File: src/rtl/rtl_operand_fifo.sv
// rtl_operand_fifo
// Operand-staging FIFO in front of RTL. Producer pairs are accepted over a
// valid/ready interface, buffered in a DEPTH-entry circular buffer, and the
// head pair is presented to RTL on in1/in2 with handshake_valid. Every output
// comes straight from registers, so there is no path from handshake_ready
// back to enq_ready. xfer_count is a free-running, wrapping debug count of
// completed downstream transfers.
module rtl_operand_fifo #(
    parameter int WIDTH     = 4,
    parameter int DEPTH     = 2,
    parameter int CNT_WIDTH = 8
) (
    input  logic                       CLK,
    input  logic                       RESET,
    input  logic                       enq_valid,
    output logic                       enq_ready,
    input  logic [WIDTH-1:0]           enq_in1,
    input  logic [WIDTH-1:0]           enq_in2,
    output logic [WIDTH-1:0]           in1,
    output logic [WIDTH-1:0]           in2,
    output logic                       handshake_valid,
    input  logic                       handshake_ready,
    output logic [$clog2(DEPTH):0]     count,
    output logic [CNT_WIDTH-1:0]       xfer_count
);

    localparam int PTR_W = $clog2(DEPTH);
    localparam int OCC_W = PTR_W + 1;

    logic [WIDTH-1:0] mem_in1 [DEPTH];
    logic [WIDTH-1:0] mem_in2 [DEPTH];
    logic [PTR_W-1:0] wr_ptr;
    logic [PTR_W-1:0] rd_ptr;
    logic [OCC_W-1:0] occ;
    logic             do_enq;
    logic             do_deq;

    // Handshake qualification: both sides only look at registered occupancy.
    // A full FIFO refuses the producer even if the head leaves this cycle.
    always_comb begin
        enq_ready       = (occ != OCC_W'(DEPTH));
        handshake_valid = (occ != '0);
        do_enq          = enq_valid && enq_ready;
        do_deq          = handshake_valid && handshake_ready;
    end

    // Head entry is shown even when empty; storage is cleared on reset so it
    // is never X, and it is not overwritten while occupied.
    always_comb begin
        in1   = mem_in1[rd_ptr];
        in2   = mem_in2[rd_ptr];
        count = occ;
    end

    // Storage write: the slot at wr_ptr is free whenever an enqueue happens.
    always_ff @(posedge CLK) begin
        if (RESET) begin
            for (int i = 0; i < DEPTH; i++) begin
                mem_in1[i] <= '0;
                mem_in2[i] <= '0;
            end
        end else if (do_enq) begin
            mem_in1[wr_ptr] <= enq_in1;
            mem_in2[wr_ptr] <= enq_in2;
        end
    end

    // Pointers wrap naturally at DEPTH (power of two).
    always_ff @(posedge CLK) begin
        if (RESET) begin
            wr_ptr <= '0;
            rd_ptr <= '0;
        end else begin
            if (do_enq) begin
                wr_ptr <= wr_ptr + PTR_W'(1);
            end
            if (do_deq) begin
                rd_ptr <= rd_ptr + PTR_W'(1);
            end
        end
    end

    // Occupancy: simultaneous enqueue and dequeue leave it unchanged.
    always_ff @(posedge CLK) begin
        if (RESET) begin
            occ <= '0;
        end else begin
            case ({do_enq, do_deq})
                2'b10:   occ <= occ + OCC_W'(1);
                2'b01:   occ <= occ - OCC_W'(1);
                default: occ <= occ;
            endcase
        end
    end

    // Debug transfer counter, wraps without saturating.
    always_ff @(posedge CLK) begin
        if (RESET) begin
            xfer_count <= '0;
        end else if (do_deq) begin
            xfer_count <= xfer_count + CNT_WIDTH'(1);
        end
    end

endmodule

File: config.mk
export PLATFORM = ihp-sg13g2
export DESIGN_NAME = rtl_operand_fifo
export DESIGN_NICKNAME = d
export VERILOG_FILES = /design/src/rtl/rtl_operand_fifo.sv
export SDC_FILE = /design/constraint.sdc
export NUM_CORES = 1
export LEC_CHECK = 0
export ABC_AREA = 1
export BUFFER_PORTS_ARGS = -buffer_cell sg13g2_buf_2
export CORE_MARGIN = 25
export CORE_UTILIZATION = 48
export DETAILED_ROUTE_END_ITERATION = 7
export PLACE_DENSITY_LB_ADDON = 0.08
export SLEW_MARGIN = 20
export SYNTH_ARGS = -nofsm -noshare
export SYNTH_HDL_FRONTEND = slang
export SYNTH_SLANG_ARGS = --single-unit
File: constraint.sdc
create_clock -name CLK -period 0.87 [get_ports CLK]
set_input_delay 0.087 -clock CLK [delete_from_list [all_inputs] [get_ports CLK]]
set_output_delay 0.087 -clock CLK [all_outputs]
set_load 0.1 [all_outputs]
==> results of run 1 <==
[flip-flops by register name (all words and copies together), names as in the netlist, named ones only]
register and cells:
xfer_count 8, mem_in2 8, rd_ptr 1, mem_in1 8, wr_ptr 1, count 2
[path summary, 6_finish.rpt]
check	cells past startpoint	slack, ps	to
worst max-delay path	3	-100	in1[2]
worst min-delay path	3	40	mem_in2[0][2]
worst max register to register	8	-50	xfer_count[7]
worst min register to register	2	290	mem_in2[1][2]
[through the flow]
stage | hold slack, ps | area (sq um)
global route | 32.2 | 3690
detailed placement | 266 | 3220
global placement | 261 | 3220
floorplan | 186 | 2670
CTS | 39.6 | 3550
finish | 43.2 | 3690
[cell families after synthesis]
logic type	synth area share, %
DFF	58.6
other	0.299
and+or+nand+nor	20.6
buffers and inverters	7.04
AOI/OAI and AO/OA	13.5
[critical path, cell delays in order (launching register included)]
cell and delay (ps):
dfrbpq_2 230, buf_8 100, o21ai_1 190, buf_16 150
[cells in the final DEF, fill, tap and decap left out, types with 9 or more instances in the layout]
cell | synthesis | routed
o21ai_1 | 29 | 29
tiehi | 1 | 29
buf_2 | 1 | 27
inv_1 | 27 | 24
dfrbpq_1 | 29 | 23
nand2_1 | 31 | 21
buf_1 | 1 | 17
buf_4 | 0 | 12
nand2_2 | 1 | 11
buf_8 | 0 | 9
[timing repair]
action                     4_1_cts  5_1_grt
setup buffers                   10        5
resized for setup               15       25
pin swaps                        7        7
setup endpoints to repair       28       34
hold buffers                     0        0
[report_power, final]
part / total [mW] / switching, mW / internal (mW)
Clock: 0.772 / 0.333 / 0.439
Sequential: 1.92 / 0.0241 / 1.89
Combinational: 0.529 / 0.334 / 0.195
Total: 3.22 / 0.691 / 2.53
[cell type report]
| cell class | instances | area share [%] |
|---|---|---|
| Sequential cell | 29 | 38.8 |
| Multi-Input combinational cell | 97 | 24.8 |
| Timing Repair Buffer | 56 | 21.1 |
| Tie cell | 29 | 5.71 |
| Inverter | 28 | 4.87 |
| Clock buffer | 13 | 4.33 |
| Clock inverter | 3 | 0.443 |
[metal layers]
| metal | global-route usage [%] | vias up | share of wire, % |
|---|---|---|---|
| Metal5 | 0 | - | 0 |
| Metal4 | 0 | 0 | 3.5 |
| Metal3 | 6.94 | 32 | 40 |
| Metal2 | 13.4 | 541 | 57 |
| Metal1 | - | 687 | - |
==> metrics.md, run 1 <==
| Metric | Value |
|---|---|
| Critical Path End Type | output pin |
| PnR Total Power | 3.22 mW |
| Finished Core Util | 76.8% |
| Worst vdd ir | 4.37 mV |
| Setup ws final | -96.9 ps |
| Most frequent cell after synthesis | nand2_1 |
| DR iter-0 viols | 60 |
| Syn avg cell area | 15.4 sq um |
| Overall routing resource usage | 4.89% |
| Initial antenna violation count | 0 |
| Routed vias/inst | 4.94 |
| Cells after Synth | 157 |
| DR WL/cell | 19.1 um |
| WL Metal3 | 1.95 mm |
| Io pins | 32 |
| Vias | 1,260 |
| Failing checks | setup timing |
| Final setup viols | 10 |
| Layout fillers | 218 |
| #FFs+latches synth | 29 |
| Dominant cell type by area after synthesis | dfrbpq_1 |
| Max-fanout violation count | 0 |
| Starting density of the core | 50.5% |
| N_diodes | 0 |
| Number of tap instances | 0 |
| # Max-Cap Violations | 0 |
| Seq. cell area | 0.00143 sq mm |
| RSZ-0062 raised after global routing | yes |
| DP HPWL | 3.62 mm |
| Synth Warn # | 1 |
| Clk slew on worst S/H paths | 40 ps |
| Clock Path Buffers | 2 |
| Largest cells by area after synthesis | dfrbpq_1 59%, o21ai_1 11%, nand2_1 9.3%, inv_1 6.1%, nor2_1 2.7% |
| Final net count | 262 |
| WP data required | 780 ps |
| Crit Reg-Reg Startpoint | count[1] |
| Min-delay worst type | input port to flip-flop |
| Fin crit period | 967 ps |
| CORE AREA | 0.00480 sq mm |
| Synth top cells by count | 31 x nand2_1, 29 x dfrbpq_1, 29 x o21ai_1, 27 x inv_1, 9 x nor2_1 |
| Mapped Area | 0.00242 sq mm |
| Cell variety after synth | 17 |
| Remaining global-route overflow | 0 |
| CP startpoint kind | flip-flop |
| # rows | 18 |
| Die width | 121 um |
| Placed cell count | 229 |
| WP data arrival | 880 ps |
| Latest clock arrival within the worst-skew pair | 210 ps |
| Die H | 121 um |
| Pleak | 98.8 nW |
| Final Hold Fails | 0 |
| Post-synthesis sequential area ratio | 58.6% |
| Die footprint | 0.0147 sq mm |
| Worst Path Max Fanout | 8 |
| Synth-to-layout area growth | 52.2% |
| Non-Filler Instances | 255 |
| Min-delay src | enq_in2[2] |
| Pin count of the biggest net entering global routing | 9 |
| Metal2 Wirelength | 2.75 mm |
| Share of post-route cells with drive strength above 1 | 36.1% |
| Global-route wire length before repair | 7.65 mm |
| CTS tree | built |
| Tcrit/Tclk final | 111% |
| Worst-Margin Slew | 238 ps |
| Clk root buf | buf_4 |
| GPL Wtd Cong | 0.525 |
| Max-slew headroom | 90.5% |
| Slew Limit Fails | 0 |
| Drt pass-1 iters | 5 |
| Crit path kind | flip-flop to output pin |
| Most common flop cell mapped by yosys | dfrbpq_1 |
| CTS H-tree depth | 3 |
| DRC viols | 0 |
| Fmax | 1030 MHz |
| Clock Skews | 3.46 ps |
| Status | complete, but fails checks |
| Num CTS Buffers | 9 |
| Post-Place Worst Slack | -62.5 ps |
| Pwr per Cell Area | 873 mW/mm^2 |
| Number of global-route vias before repair | 1,226 |
| Multi-input gate area | 914 sq um |
| Setup TNS Final | -388 ps |
| I/O Buffers | 31 |
| Routed Antenna Nets | 0 |
| DRT Wirelength | 4.87 mm |
| Share of the synthesized area in the top cell type | 58.6% |
| Metal4 wire len | 170 um |
| Clock sink count | 29 |
Note: power is estimated with default switching activity, not from simulation.
==> run 2: changes to the inputs <==
--- a/config.mk
+++ b/config.mk
@@ -8,7 +8,7 @@
 export ABC_AREA = 1
 export BUFFER_PORTS_ARGS = -buffer_cell sg13g2_buf_2
 export CORE_MARGIN = 25
-export CORE_UTILIZATION = 48
+export CORE_UTILIZATION = 30
 export DETAILED_ROUTE_END_ITERATION = 7
 export PLACE_DENSITY_LB_ADDON = 0.08
 export SLEW_MARGIN = 20
==> run 2 against run 1 <==
The flow still finishes with violations (setup timing); via count fell by 0.95%; sequential cell count stayed put; maximum frequency is 1.7% higher; routed wire length rose by 6.6%; critical path type unchanged; largest cell class unchanged; largest power group unchanged.
==> metrics.md, run 2 (synthesized netlist as in run 1, its figures left out) <==
| Metric | Value |
|---|---|
| Sw frac | 21.7% |
| # Max-Cap Violations | 0 |
| Routed Antenna Nets | 0 |
| Num CTS Buffers | 9 |
| Clock Skews | 5.48 ps |
| Share of post-route cells with drive strength above 1 | 38.2% |
| RSZ-0062 raised after global routing | yes |
| Failing checks | setup timing |
| Sw Pwr | 714 uW |
| Initial antenna violation count | 0 |
| Tcrit/Tclk final | 109% |
| Min-delay worst type | input port to flip-flop |
| CTS Hold Bufs | 0 |
| Pwr per Cell Area | 859 mW/mm^2 |
| N_diodes | 0 |
| Global-route wire length before repair | 8.09 mm |
| I/O Buffers | 31 |
| Final Hold Fails | 0 |
| DRC viols | 0 |
| GPL Wtd Cong | 0.498 |
| Setup TNS Final | -797 ps |
| Drt pass-1 iters | 4 |
| Latest clock arrival within the worst-skew pair | 220 ps |
| Setup ws final | -80.3 ps |
| Layout fillers | 491 |
| DR iter-0 viols | 54 |
| Combinational share of power | 17.9% |
| Fin crit period | 950 ps |
| Worst-Margin Slew | 223 ps |
| Crit path kind | flip-flop to output pin |
| Io pins | 32 |
| Most frequent cells in the layout | 29 x o21ai_1, 29 x tiehi, 25 x buf_2 |
| Clock Path Buffers | 2 |
| Die H | 140 um |
| CTS H-tree depth | 3 |
| Worst Path Max Fanout | 4 |
| WP data arrival | 860 ps |
| Finished Core Util | 49.2% |
| Clock sink count | 29 |
| Die footprint | 0.0196 sq mm |
| Number of tap instances | 0 |
| Pleak | 270 nW |
| Seq. cell area | 0.00143 sq mm |
| Vias | 1,248 |
| Status | complete, but fails checks |
| Fmax | 1050 MHz |
| Critical Path End Type | output pin |
| Multi-input gate area | 943 sq um |
| Max-fanout violation count | 0 |
| Slew Limit Fails | 0 |
| Final net count | 266 |
| Starting density of the core | 31.2% |
| Die width | 140 um |
| Internal | 2.57 mW |
| Number of global-route vias before repair | 1,289 |
| Seq pwr share | 58.4% |
| Routed vias/inst | 4.82 |
| Overall routing resource usage | 3.85% |
| Final setup viols | 19 |
| CTS tree | built |
| DRT Wirelength | 5.19 mm |
| CORE AREA | 0.00776 sq mm |
| CP startpoint kind | flip-flop |
| DP HPWL | 3.81 mm |
| Pin count of the biggest net entering global routing | 9 |
| Max-slew headroom | 91.1% |
| Power share of the clock group | 23.8% |
| DR WL/cell | 20.0 um |
| Synth-to-layout area growth | 57.6% |
| # rows | 23 |
| Remaining global-route overflow | 0 |
| Hold Worst Slack | 41.4 ps |
| Clk slew on worst S/H paths | 40 ps |
| WP data required | 780 ps |
| Worst vdd ir | 7.80 mV |
| Top Registers | mem_in1 (8), mem_in2 (8), xfer_count (8) |
| Clk root buf | buf_4 |
run 2: cell types whose count changed in the layout (fill, tap and decap cells not counted), sizes merged:
| cell | change |
|---|---|
| buf | +4 |
run 2: critical path, stage by stage, from the launching register on:
cell and delay [ps]:
dfrbpq_2 220, buf_1 90, o21ai_1 190, buf_16 150
run 2: per-layer routing:
metal   GRT usage (%)  wire length [um]
Metal5              0                 0
Metal4              0                39
Metal3           5.97              2090
Metal2           9.91              3060
run 2: final cells by class:
type,instances,share of cell area [%]
flip-flops and latches,29,37.5
multi-input cells,97,24.7
repair buffers,60,22.9
tie cells,29,5.51
inverters,28,4.84
clock buffers,13,4.18
clock inverters,3,0.427
run 2: through the flow:
| stage | cells | instance area [sq um] | worst slack, ps | power (mW) |
|---|---|---|---|---|
| 3_3_place_gp | 230 | 3280 | -47.1 | 2.44 |
| 2_1_floorplan | 185 | 2670 | -260 | 2.23 |
| 6_report | 259 | 3820 | -80.3 | 3.28 |
| 3_5_place_dp | 230 | 3280 | -70.0 | 2.44 |
| 5_1_grt | 259 | 3820 | -157 | 3.42 |
| 4_1_cts | 255 | 3600 | -110 | 3.26 |
run 2: what timing repair did:
item,CTS,global route
pin swaps,7,9
gates resized for setup,11,41
setup buffers,9,8
gates cloned,0,0
setup endpoints to repair,26,35
run 2: power by group through the flow:
stage | logic, mW | registers (mW) | clock network [mW]
2_1_floorplan | 0.262 | 1.97 | 0
3_3_place_gp | 0.502 | 1.93 | 0
3_5_place_dp | 0.507 | 1.94 | 0
4_1_cts | 0.542 | 1.91 | 0.806
5_1_grt | 0.624 | 1.92 | 0.872
6_report | 0.586 | 1.92 | 0.781
run 2: final timing paths:
| path | endpoint | slack [ps] | cells past startpoint | startpoint |
|---|---|---|---|---|
| worst max-delay path | in2[3] | -80 | 3 | flip-flop |
| worst min-delay path | mem_in2[0][2] | 40 | 3 | enq_in2[2] |
| worst max register to register | mem_in1[0][2] | -40 | 7 | count[1] |
| worst min register to register | rd_ptr | 290 | 1 | rd_ptr |
==> run 3: changes to the inputs <==
--- a/config.mk
+++ b/config.mk
@@ -8,8 +8,9 @@
 export ABC_AREA = 1
 export BUFFER_PORTS_ARGS = -buffer_cell sg13g2_buf_2
 export CORE_MARGIN = 25
-export CORE_UTILIZATION = 30
+export CORE_UTILIZATION = 40
 export DETAILED_ROUTE_END_ITERATION = 7
+export MAX_ROUTING_LAYER = Metal4
 export PLACE_DENSITY_LB_ADDON = 0.08
 export SLEW_MARGIN = 20
 export SYNTH_ARGS = -nofsm -noshare
==> run 3 against run 2 <==
The flow still finishes with violations (setup timing); maximum frequency decreased by 0.86%; combinational power decreased by 2%; total power decreased by 0.24%; setup slack got worse by 8.3 ps; sequential share of layout area increased by 0.52 points; utilization increased by 15 points; critical path depth increased by 2; clock-buffer cell count unchanged; critical path type unchanged; critical endpoint is now in1[0].
==> metrics.md, run 3 (synthesized netlist as in run 1, its figures left out) <==
| Metric | Value |
|---|---|
| Status | complete, but fails checks |
| Failing checks | setup timing |
| PnR Total Power | 3.28 mW |
| Num CTS Buffers | 9 |
| Setup TNS Final | -563 ps |
| Slew Limit Fails | 0 |
| WL Metal3 | 2.04 mm |
| Tcrit/Tclk final | 110% |
| Min-delay worst type | input port to flip-flop |
| Fmax | 1040 MHz |
| Initial antenna violation count | 0 |
| Final Hold Fails | 0 |
| Max-fanout violation count | 0 |
| Layout fillers | 290 |
| I/O Buffers | 31 |
| DR WL/cell | 19.2 um |
| CTS H-tree depth | 3 |
| Share of post-route cells with drive strength above 1 | 35.2% |
| Vias | 1,243 |
| WP data required | 780 ps |
| Placed cell count | 228 |
| Starting density of the core | 41.5% |
| Post-Place Worst Slack | -75.1 ps |
| GPL Wtd Cong | 0.617 |
| Clock Skews | 5.39 ps |
| CP startpoint kind | flip-flop |
| DR iter-0 viols | 85 |
| Die width | 128 um |
| Clk slew on worst S/H paths | 40 ps |
| Metal2 Wirelength | 2.84 mm |
| Sw frac | 21.8% |
| CORE AREA | 0.00584 sq mm |
| RSZ-0062 raised after global routing | yes |
| Clock sink count | 29 |
| # rows | 20 |
| Setup ws final | -88.6 ps |
| Number of tap instances | 0 |
| Metal4 wire len | 142 um |
| Internal | 2.56 mW |
| Routed Antenna Nets | 0 |
| Highest routed metal layer | Metal4 |
| Overall routing resource usage | 6.36% |
| Routed vias/inst | 4.76 |
| Die H | 128 um |
| CTS Hold Bufs | 0 |
| Fin crit period | 959 ps |
| Combinational share of power | 17.5% |
| Final setup viols | 10 |
| Final net count | 268 |
| Pleak | 160 nW |
| Global-route wire length before repair | 8.00 mm |
| Top Registers | mem_in1 (8), mem_in2 (8), xfer_count (8) |
| Pwr per Cell Area | 869 mW/mm^2 |
| Crit path kind | flip-flop to output pin |
| Sw Pwr | 716 uW |
| Seq pwr share | 58.4% |
| Worst vdd ir | 8.44 mV |
| N_diodes | 0 |
| Worst Path Max Fanout | 6 |
| Synth-to-layout area growth | 55.5% |
| Worst-Margin Slew | 217 ps |
| DP HPWL | 3.77 mm |
| Most frequent cells in the layout | 29 x o21ai_1, 29 x tiehi, 25 x buf_2 |
| DRT Wirelength | 5.02 mm |
| Power share of the clock group | 24.0% |
| WP data arrival | 870 ps |
| Drt pass-1 iters | 4 |
| Max-slew headroom | 91.3% |
| Latest clock arrival within the worst-skew pair | 220 ps |
| CTS tree | built |
| DRC viols | 0 |
| Io pins | 32 |
| # Max-Cap Violations | 0 |
| Non-Filler Instances | 261 |
| Remaining global-route overflow | 0 |
| Clk root buf | buf_4 |
| Die footprint | 0.0163 sq mm |
| Pin count of the biggest net entering global routing | 9 |
| Critical Path End Type | output pin |
| Clock Path Buffers | 2 |
| Number of global-route vias before repair | 1,320 |
==> run 3: cell count changes in the layout (fill, tap and decap cells not counted), sizes merged <==
cell and delta:
buf +2
==> run 3: final cells by class <==
type / instances / area [sq um] / share of cell area [%]
tie: 29 / 210 / 5.58
multi-input combinational: 97 / 918 / 24.4
clock inverter: 3 / 16.3 / 0.433
inverter: 28 / 178 / 4.72
timing repair buffer: 62 / 855 / 22.7
clock buffer: 13 / 160 / 4.24
sequential: 29 / 1430 / 38.0
==> run 3: final timing paths <==
check / startpoint / cells after the start / endpoint / slack, ps
worst max register to register: count[0] / 7 / mem_in2[0][1] / -20
worst min-delay path: enq_in2[3] / 3 / mem_in2[0][3] / 40
worst max-delay path: flip-flop / 5 / in1[0] / -90
worst min register to register: mem_in2[1][2] / 2 / mem_in2[1][2] / 290
==> run 3: timing repair <==
item | in CTS | in global routing
endpoints found under the hold margin | 0 | 0
setup buffers | 12 | 7
cloned | 0 | 0
gates resized for setup | 14 | 22
endpoints found under the setup margin | 30 | 35
pin swaps | 4 | 10
==> run 3: power groups by stage <==
stage / clock network [mW] / registers, mW / logic (mW)
finish: 0.788 / 1.91 / 0.574
global route: 0.883 / 1.92 / 0.610
CTS: 0.808 / 1.91 / 0.540
detailed placement: 0 / 1.94 / 0.496
global placement: 0 / 1.94 / 0.489
floorplan: 0 / 1.97 / 0.262
==> run 3: metal layers <==
layer | global-route usage, % | vias up
Metal5 | - | -
Metal4 | 0 | 0
Metal3 | 6.80 | 21
Metal2 | 12.1 | 529
Metal1 | - | 693
==> run 3: through the flow <==
step                      area (sq um)  util [%]  hold slack, ps
after detailed placement          3250      55.6             264
after CTS                         3600      61.6            30.6
after floorplan                   2670         -             186
after global placement            3250      55.6             259
after global routing              3770      64.5            27.0
final                             3770      64.5            37.4
==> run 3: worst max-delay path, stage by stage, from the launching register on <==
cell,delay (ps)
dfrbpq_2,200
buf_4,100
buf_8,70
nand2_1,50
o21ai_1,80
buf_8,150
